`src/rtl/alu_arbiter_pkg.sv`:
```
// Shared types for the two-requester ALU arbiter: ALU opcodes, word type, request/response structs.
package alu_arbiter_pkg;
    localparam int DW  = 32;
    localparam int SHW = 5;
    localparam int OPW = 4;

    typedef logic [DW-1:0] word_t;

    typedef enum logic [OPW-1:0] {
        ALU_ADD  = 4'd0,
        ALU_SUB  = 4'd1,
        ALU_AND  = 4'd2,
        ALU_OR   = 4'd3,
        ALU_XOR  = 4'd4,
        ALU_SLT  = 4'd5,
        ALU_SLTU = 4'd6,
        ALU_SLL  = 4'd7,
        ALU_SRL  = 4'd8,
        ALU_SRA  = 4'd9
    } aluop_t;

    typedef logic arb_id_t;

    typedef struct packed {
        aluop_t           op;
        word_t            op1;
        word_t            op2;
        logic [SHW-1:0]   shamt;
    } alu_req_t;

    typedef struct packed {
        arb_id_t id;
        word_t   res;
        logic    z;
        logic    n;
        logic    v;
    } alu_rsp_t;
endpackage

```
`src/rtl/alu_arbiter_if.sv`:
```
// Requester/consumer side bundle of the ALU arbiter; req_lock exists only with ALU_ARB_LOCK_EN.
interface alu_arbiter_if;
    import alu_arbiter_pkg::*;

    logic     [1:0] req_valid;
    logic     [1:0] req_ready;
    alu_req_t [1:0] req;
`ifdef ALU_ARB_LOCK_EN
    logic     [1:0] req_lock;
`endif
    logic           rsp_valid;
    logic           rsp_ready;
    alu_rsp_t       rsp;

    modport master (
`ifdef ALU_ARB_LOCK_EN
        output req_lock,
`endif
        output req_valid, req, rsp_ready,
        input  req_ready, rsp_valid, rsp
    );

    modport slave (
`ifdef ALU_ARB_LOCK_EN
        input  req_lock,
`endif
        input  req_valid, req, rsp_ready,
        output req_ready, rsp_valid, rsp
    );
endinterface

```
`src/rtl/alu_arbiter_rr_arb2.sv`:
```
// Two-way round-robin grant: one-hot grant from valids, last winner and an optional lock.
module alu_arbiter_rr_arb2
    import alu_arbiter_pkg::*;
(
    input  logic [1:0] i_req_valid,
    input  arb_id_t    i_last_grant,
    input  logic       i_lock_held,
    input  arb_id_t    i_lock_id,
    output logic [1:0] o_grant
);
    logic [1:0] w_mask;
    logic [1:0] w_req;

    always_comb begin
        w_mask = 2'b11;
        if (i_lock_held)
            w_mask = i_lock_id ? 2'b10 : 2'b01;
        w_req = i_req_valid & w_mask;
        case (w_req)
            2'b01:   o_grant = 2'b01;
            2'b10:   o_grant = 2'b10;
            2'b11:   o_grant = i_last_grant ? 2'b01 : 2'b10;
            default: o_grant = 2'b00;
        endcase
    end
endmodule

```
`src/rtl/alu_arbiter.sv`:
```
// Shares one combinational ALU between two requesters with a one-entry registered response buffer.
// Optional ALU_ARB_LOCK_EN lets a requester hold the grant across a multi-op sequence.
module alu_arbiter
    import alu_arbiter_pkg::*;
(
    input  logic            i_clk,
    input  logic            i_rst,
    alu_arbiter_if.slave    bus,
    output aluop_t          o_alu_opcode,
    output word_t           o_alu_op1,
    output word_t           o_alu_op2,
    output logic [SHW-1:0]  o_alu_shamt,
    input  word_t           i_alu_res,
    input  logic            i_alu_z,
    input  logic            i_alu_n,
    input  logic            i_alu_v
);
    alu_rsp_t   r_rsp;
    logic       r_rsp_valid;
    arb_id_t    r_last_grant;
    logic       w_lock_held;
    arb_id_t    w_lock_id;
    logic [1:0] w_grant;
    arb_id_t    w_gid;
    logic       w_can_issue;
    logic       w_xfer;
    alu_req_t   w_sel;

`ifdef ALU_ARB_LOCK_EN
    logic       r_lock_held;
    arb_id_t    r_lock_id;
    assign w_lock_held = r_lock_held;
    assign w_lock_id   = r_lock_id;
`else
    assign w_lock_held = 1'b0;
    assign w_lock_id   = 1'b0;
`endif

    alu_arbiter_rr_arb2 u_arb (
        .i_req_valid  (bus.req_valid),
        .i_last_grant (r_last_grant),
        .i_lock_held  (w_lock_held),
        .i_lock_id    (w_lock_id),
        .o_grant      (w_grant)
    );

    // Draining buffer can take a new op the same cycle; nothing is accepted while in reset.
    assign w_can_issue   = (!r_rsp_valid || bus.rsp_ready) && !i_rst;
    assign w_gid         = w_grant[1];
    assign w_xfer        = w_can_issue && (w_grant != 2'b00);
    assign bus.req_ready = w_can_issue ? w_grant : 2'b00;

    assign w_sel        = bus.req[w_gid];
    assign o_alu_opcode = (w_grant != 2'b00) ? w_sel.op    : ALU_ADD;
    assign o_alu_op1    = (w_grant != 2'b00) ? w_sel.op1   : '0;
    assign o_alu_op2    = (w_grant != 2'b00) ? w_sel.op2   : '0;
    assign o_alu_shamt  = (w_grant != 2'b00) ? w_sel.shamt : '0;

    assign bus.rsp_valid = r_rsp_valid;
    assign bus.rsp       = r_rsp;

    always_ff @(posedge i_clk) begin
        if (i_rst) begin
            r_rsp_valid  <= 1'b0;
            r_rsp        <= '0;
            r_last_grant <= 1'b1;
        end else if (w_xfer) begin
            r_rsp_valid  <= 1'b1;
            r_rsp        <= '{id: w_gid, res: i_alu_res, z: i_alu_z, n: i_alu_n, v: i_alu_v};
            r_last_grant <= w_gid;
        end else if (bus.rsp_ready) begin
            r_rsp_valid  <= 1'b0;
        end
    end

`ifdef ALU_ARB_LOCK_EN
    // While held only lock_id can win, so any unlocked transfer is the owner releasing.
    always_ff @(posedge i_clk) begin
        if (i_rst) begin
            r_lock_held <= 1'b0;
            r_lock_id   <= 1'b0;
        end else if (w_xfer) begin
            if (bus.req_lock[w_gid]) begin
                r_lock_held <= 1'b1;
                r_lock_id   <= w_gid;
            end else begin
                r_lock_held <= 1'b0;
            end
        end
    end
`endif
endmodule
```
`src/flat_wrapper.sv`:
```
// flat-port wrapper written by rule: the top's interface ports become plain ports
module alu_arbiter_flat import alu_arbiter_pkg::*;
  (i_clk, i_rst, o_alu_opcode, o_alu_op1, o_alu_op2, o_alu_shamt, i_alu_res, i_alu_z, i_alu_n, i_alu_v, bus_req_valid, bus_req, bus_rsp_ready, bus_req_ready, bus_rsp_valid, bus_rsp);
  alu_arbiter_if bus_i ();
  input  logic i_clk;
  input  logic i_rst;
  output aluop_t o_alu_opcode;
  output word_t o_alu_op1;
  output word_t o_alu_op2;
  output logic [SHW-1:0] o_alu_shamt;
  input  word_t i_alu_res;
  input  logic i_alu_z;
  input  logic i_alu_n;
  input  logic i_alu_v;
  input wire logic [$bits(bus_i.req_valid)-1:0] bus_req_valid;
  input wire logic [$bits(bus_i.req)-1:0] bus_req;
  input wire logic [$bits(bus_i.rsp_ready)-1:0] bus_rsp_ready;
  output wire logic [$bits(bus_i.req_ready)-1:0] bus_req_ready;
  output wire logic [$bits(bus_i.rsp_valid)-1:0] bus_rsp_valid;
  output wire logic [$bits(bus_i.rsp)-1:0] bus_rsp;
  assign bus_i.req_valid = bus_req_valid;
  assign bus_i.req = bus_req;
  assign bus_i.rsp_ready = bus_rsp_ready;
  assign bus_req_ready = bus_i.req_ready;
  assign bus_rsp_valid = bus_i.rsp_valid;
  assign bus_rsp = bus_i.rsp;
  alu_arbiter u_core (.i_clk(i_clk), .i_rst(i_rst), .bus(bus_i), .o_alu_opcode(o_alu_opcode), .o_alu_op1(o_alu_op1), .o_alu_op2(o_alu_op2), .o_alu_shamt(o_alu_shamt), .i_alu_res(i_alu_res), .i_alu_z(i_alu_z), .i_alu_n(i_alu_n), .i_alu_v(i_alu_v));
endmodule
```
`config.mk`:
```
export PLATFORM = ihp-sg13g2
export DESIGN_NAME = alu_arbiter_flat
export DESIGN_NICKNAME = d
export VERILOG_FILES = /design/src/rtl/alu_arbiter_pkg.sv /design/src/rtl/alu_arbiter_if.sv /design/src/rtl/alu_arbiter_rr_arb2.sv /design/src/rtl/alu_arbiter.sv /design/src/flat_wrapper.sv
export SDC_FILE = /design/constraint.sdc
export NUM_CORES = 1
export LEC_CHECK = 0
export ABC_AREA = 1
export BUFFER_PORTS_ARGS = -buffer_cell sg13g2_buf_2
export CAP_MARGIN = 5
export CORE_MARGIN = 20
export CORE_UTILIZATION = 37
export DETAILED_ROUTE_END_ITERATION = 6
export HOLD_SLACK_MARGIN = 0.02
export PLACE_DENSITY = 0.85
export SETUP_SLACK_MARGIN = 0.3
export SLEW_MARGIN = 5
export SYNTH_ARGS = -nofsm -noshare
export SYNTH_HDL_FRONTEND = slang
export SYNTH_SLANG_ARGS = --single-unit
```
`constraint.sdc`:
```
create_clock -name i_clk -period 0.8 [get_ports i_clk]
set_input_delay 0.04 -clock i_clk [delete_from_list [all_inputs] [get_ports i_clk]]
set_output_delay 0.04 -clock i_clk [all_outputs]
set_load 0.01 [all_outputs]
```
Word level (Yosys, flattened, before mapping)
Index checks and enable logic that the tools add are counted.
Word-level totals
  register bits: 38
  bits in latches: 0
  RAM bits: 0
  bits in read-only memories: 0
  bits of input ports: 186
  word-level logic and storage cells: 29
  memories kept: 0
Cells by class
  $add $sub $neg: 0
  $mul: 0
  divide/modulo/power cells: 0
  $lt $le $gt $ge: 1
  equality and inequality tests: 3
  shifts and indexed selects: 0
  mux-type cells: 11
  bitwise operators: 0
  reduce and logical (&&, ||, !) cells: 7
Operators by type and width (number)
  $mux 73: 2
  $mux 32: 2
  $pmux 2 s3: 1
  $mux 5: 1
  $eq 2x2->1 const B: 2
  $mux 2: 2
  $mux 4: 1
  $reduce_bool 2->1: 2
  $eq 2x1->1 const B: 1
  $logic_and 1x1->1: 2
  $logic_not 1->1: 2
  $lt 1x2->1 const B: 1
  $mux 1: 2
  $logic_or 1x1->1: 1

Depth between registers and ports, before layout
  word-level depth: 5
  depth in mapped cells: 8

By module
Synthesis repeated with hierarchy kept, for this count alone.
Second synthesis, totals
  cell total of the unflattened synthesis: 459
  area total of the unflattened synthesis: 5249.1 um^2
Modules (own cells, without submodules)
  alu_arbiter: instances 1, cells each 450, area each 5167.4 um^2, sequential area each 1861.6 um^2
  alu_arbiter_rr_arb2: instances 1, cells each 9, area each 81.6 um^2, sequential area each 0.0 um^2

Worst setup path before layout
OpenSTA, ideal clock, no wires.
  path type: flip-flop to flip-flop
  start: register u_core.r_rsp_valid (netlist: u_core.bus.rsp_valid)
  end: register u_core.r_rsp (netlist bit u_core.bus.rsp[35])
  library setup time: 0.118 ns
  arrival: 0.610 ns
  slack: 0.072 ns
  stages on the path, launching flop included: 7
  path through: dfrbpq_1 > a21oi_2 > nand2_2 > buf_8 > buf_16 > nand2_2 > nand2_2
Between the ends
  longest elaborated chain between the ends: 4
Ends and longest elaborated chain
  from (decl): RTL line alu_arbiter.sv:19  | logic r_rsp_valid;
  from (signal assigned): RTL line alu_arbiter.sv:64  | r_rsp_valid <= 1'b0;
  from (signal assigned): RTL line alu_arbiter.sv:68  | r_rsp_valid <= 1'b1;
  from (signal assigned): RTL line alu_arbiter.sv:72  | r_rsp_valid <= 1'b0;
  $logic_not 1->1: RTL line alu_arbiter.sv:48  | assign w_can_issue = (!r_rsp_valid || bus.rsp_ready) && !i_rst;
  $logic_or 1x1->1: RTL line alu_arbiter.sv:48
  $logic_and 1x1->1: RTL line alu_arbiter.sv:48
  $logic_and 1x1->1: RTL line alu_arbiter.sv:50  | assign w_xfer = w_can_issue && (w_grant != 2'b00);
  to (signal assigned): RTL line alu_arbiter.sv:69  | r_rsp <= '{id: w_gid, res: i_alu_res, z: i_alu_z, n: i_alu_n, v: i_alu_v};
  to (decl): RTL line alu_arbiter.sv:18  | alu_rsp_t r_rsp;
No other way between the ends.
A chain may end at the register's enable or synchronous reset.

Final worst setup path
  start: register u_core.r_last_grant
  end: output o_alu_op1[7]
Between the ends
  longest elaborated chain between the ends: 5
  elaborated cells between the ends (all ways): 6
Ends and longest elaborated chain
  from (decl): RTL line alu_arbiter.sv:20  | arb_id_t r_last_grant;
  from (signal assigned): RTL line alu_arbiter.sv:70  | r_last_grant <= w_gid;
  $mux 2 (*): RTL line alu_arbiter_rr_arb2.sv:22  | 2'b11: o_grant = i_last_grant ? 2'b01 : 2'b10;
  $pmux 2 s3 (*): RTL line alu_arbiter_rr_arb2.sv:19  | case (w_req)
  $mux 73 (not written as such) (2 in a row): RTL line alu_arbiter.sv:53  | assign w_sel = bus.req[w_gid];
  $mux 32 (*): RTL line alu_arbiter.sv:55  | assign o_alu_op1 = (w_grant != 2'b00) ? w_sel.op1 : '0;
  to (decl): RTL line flat_wrapper.sv:8  | output word_t o_alu_op1;
Every way passes the cells marked *; elsewhere a longest branch is shown, timed or not. The select of a mux whose other input is x is not followed.

==> flow_summary.json <==
{
  "status": "finished, violations left",
  "failed_checks": "hold timing, setup timing",
  "diodes": 0,
  "drt-total-wl_um": 25400,
  "yosys.area.top_type": "dfrbpq_1",
  "maxCapViolCount": 0,
  "cts_root_buffer": "buf_4",
  "drive_above_1_share_pct": 59.1,
  "routed-wl-metal4_um": 1050,
  "overflow": 0,
  "tapCellCount": 0,
  "routed-wl-metal3_um": 12200,
  "worst_slack_ps": -327,
  "busiest_layer": "Metal2",
  "grt_pass1_vias": 4373,
  "syn_avg_cell_area_sq_um": 12.3,
  "cp_max_fo": 4,
  "cts_hold_buffers": 31,
  "synth_top_area_share_pct": 33.6,
  "yosys.area_share.simple_pct": 35.6,
  "fin_area_sq_um": 11000,
  "antenna_left": 0,
  "synth_compound_area_share_pct": 13.1,
  "wl_metal2_um": 12200,
  "vias": 4467,
  "clock-sinks": 38,
  "dieArea_sq_um": 26400,
  "antenna_found_initial": 0,
  "die_x_um": 162,
  "grtUsagemetal4_pct": 0,
  "final_cells": 886,
  "area_growth_pct": 98.5,
  "start_util_pct": 38.8,
  "dr.pass1.iters": 4,
  "grt_util_metal3_pct": 21.1,
  "pwr_density_cell_nw_per_um2": 554,
  "cts_max_path_buffers": 2,
  "fmax_mhz": 887,
  "finalCritPeriodShare_pct": 141,
  "arrival_ps": 1090,
  "hold_class": "input pin to register",
  "ys_ff_latch": 38,
  "yosys-top-cells-area": "dfrbpq_1 (34%), nand2_2 (12%), o21ai_1 (12%)",
  "cts_made_buffers": 9,
  "synth_xor_area_share_pct": 0,
  "syn_area_sq_um": 5540,
  "dp.cells": 819,
  "relSlewSlack_pct": 94.1,
  "hpwl_um": 19300,
  "min_period_ps": 1130,
  "insertion_delay_ps": 230,
  "gp_routability_congestion": 0.743,
  "drv_fanout": 0,
  "wl_per_cell_um": 28.7,
  "syn_inst": 451,
  "drtIter0Drc": 276,
  "synth_comb_area_leader": "simple AND/OR/NAND/NOR gates",
  "cts_tree": "done",
  "worstMarginPinSlew_ps": 148,
  "grt_first_pass_wirelength_um": 34900,
  "yosysSeqAreaShare_pct": 33.6,
  "grt.metal2_usage_pct": 29.2,
  "setup_viol": 112,
  "synth_mux_area_share_pct": 0,
  "yosysWarnings": 1,
  "rsz0062_at_grt": "true",
  "cts.clk_slew.worst_paths_ps": 50,
  "core_area_sq_um": 14300,
  "p_leak_nw": 350,
  "grt_max_degree": 9,
  "crit_path_end_kind": "primary output",
  "io_buffers": 297,
  "die_h_um": 162,
  "dpl_cell_area_sq_um": 8740,
  "worst_clock_skew_ps": 6.48,
  "critPathKind": "register to primary output",
  "via_per_inst": 5.04,
  "drc": 0,
  "synth.distinct_cells": 18,
  "post-place-ws_ps": -193,
  "fin_hold_ws_ps": -0.758,
  "io_pins": 298,
  "grt_usage_pct": 12.4,
  "start_kind": "register",
  "cp_data_required_time_ps": 760,
  "ir_worst_vdd_mv": 16.1,
  "final.setup.tns_ps": -24470,
  "final_nets": 1067,
  "rows": 31,
  "hold_viol_final": 1,
  "final_max_slew_viol_count": 0,
  "htree_levels": 3
}
==> where the power goes <==
group	total [mW]	internal [mW]	switching (mW)
combinational	2.25	1.30	0.946
clock	0.996	0.491	0.505
sequential	2.84	2.77	0.0718
total	6.09	4.56	1.52
==> routing by layer <==
metal	vias up	share of wire, %
Metal1	2232	-
Metal2	2057	48
Metal3	178	48
Metal4	0	4.1
Metal5	-	0
==> repair_timing <==
| item | CTS | global route |
|---|---|---|
| setup buffers | 17 | 3 |
| hold endpoints to repair | 35 | 4 |
| pin swaps | 12 | 4 |
| endpoints found under the setup margin | 149 | 150 |
| gates resized for setup | 117 | 64 |
==> synth_stat cells, drive strengths merged <==
| cell type | instances |
|---|---|
| and2 | 1 |
| tiehi | 1 |
| nand3 | 35 |
| dfrbpq | 38 |
| a21oi | 5 |
| inv | 80 |
| nand2 | 151 |
| o21ai | 73 |
| nor2b | 36 |
| buf | 31 |
==> area by class of cell <==
| class | count | area [sq um] |
|---|---|---|
| fillers | 554 | 3290 |
| repair buffers | 413 | 5250 |
| flip-flops and latches | 38 | 1900 |
| inverters | 80 | 452 |
| clock inverters | 2 | 10.9 |
| tie cells | 38 | 276 |
| multi-input cells | 301 | 2940 |
| clock buffers | 14 | 167 |
==> worst max-delay path: stages, from the launching register on <==
cell,delay [ps]
dfrbpq_2,210
inv_2,30
a21oi_2,120
buf_2,120
buf_8,80
buf_1,70
nand2_1,60
o21ai_1,60
buf_2,120
==> sequential cells by signal (all words and copies together), names as in the netlist <==
| name | flops |
|---|---|
| u_core.bus.rsp_valid | 1 |
| u_core.r_last_grant | 1 |
| u_core.bus.rsp | 36 |
==> cell families (layout without fill, tap and decap cells) <==
logic type,after synthesis,after routing
other,1,38
buffers and inverters,111,509
flip-flops,38,38
AO/OA/AOI/OAI,78,78
AND/OR/NAND/NOR,223,223
==> cells in the final DEF (no fill, tap or decap), types with 16 or more instances in the layout <==
master | synthesis | layout
nand2_2 | 62 | 128
dfrbpq_2 | 0 | 20
buf_8 | 7 | 46
tiehi | 1 | 38
buf_16 | 3 | 17
o21ai_1 | 73 | 73
nand3_1 | 35 | 35
dfrbpq_1 | 38 | 18
buf_1 | 4 | 28
dlygate4sd3_1 | 0 | 31
buf_4 | 8 | 16
inv_1 | 77 | 77
nor2b_1 | 36 | 36
nand2_1 | 89 | 23
buf_2 | 9 | 289
==> through the flow <==
| step | util (%) | power, mW |
|---|---|---|
| 5_1_grt | 76.9 | 6.32 |
| 2_1_floorplan | - | 3.65 |
| 4_1_cts | 73.2 | 5.79 |
| 3_5_place_dp | 61.2 | 4.41 |
| 6_report | 76.9 | 6.09 |
| 3_3_place_gp | 61.1 | 4.37 |
==> final timing paths <==
path                                            from  slack (ps)  cells past startpoint                   to
worst min-delay path                    i_alu_res[3]        -0.8                      3    u_core.bus.rsp[6]
worst min register to register   u_core.r_last_grant         310                      2  u_core.r_last_grant
worst max register to register  u_core.bus.rsp_valid        -160                      9   u_core.bus.rsp[35]
worst max-delay path             u_core.r_last_grant        -330                      8         o_alu_op1[7]
Power figures use the tool's default switching activity.
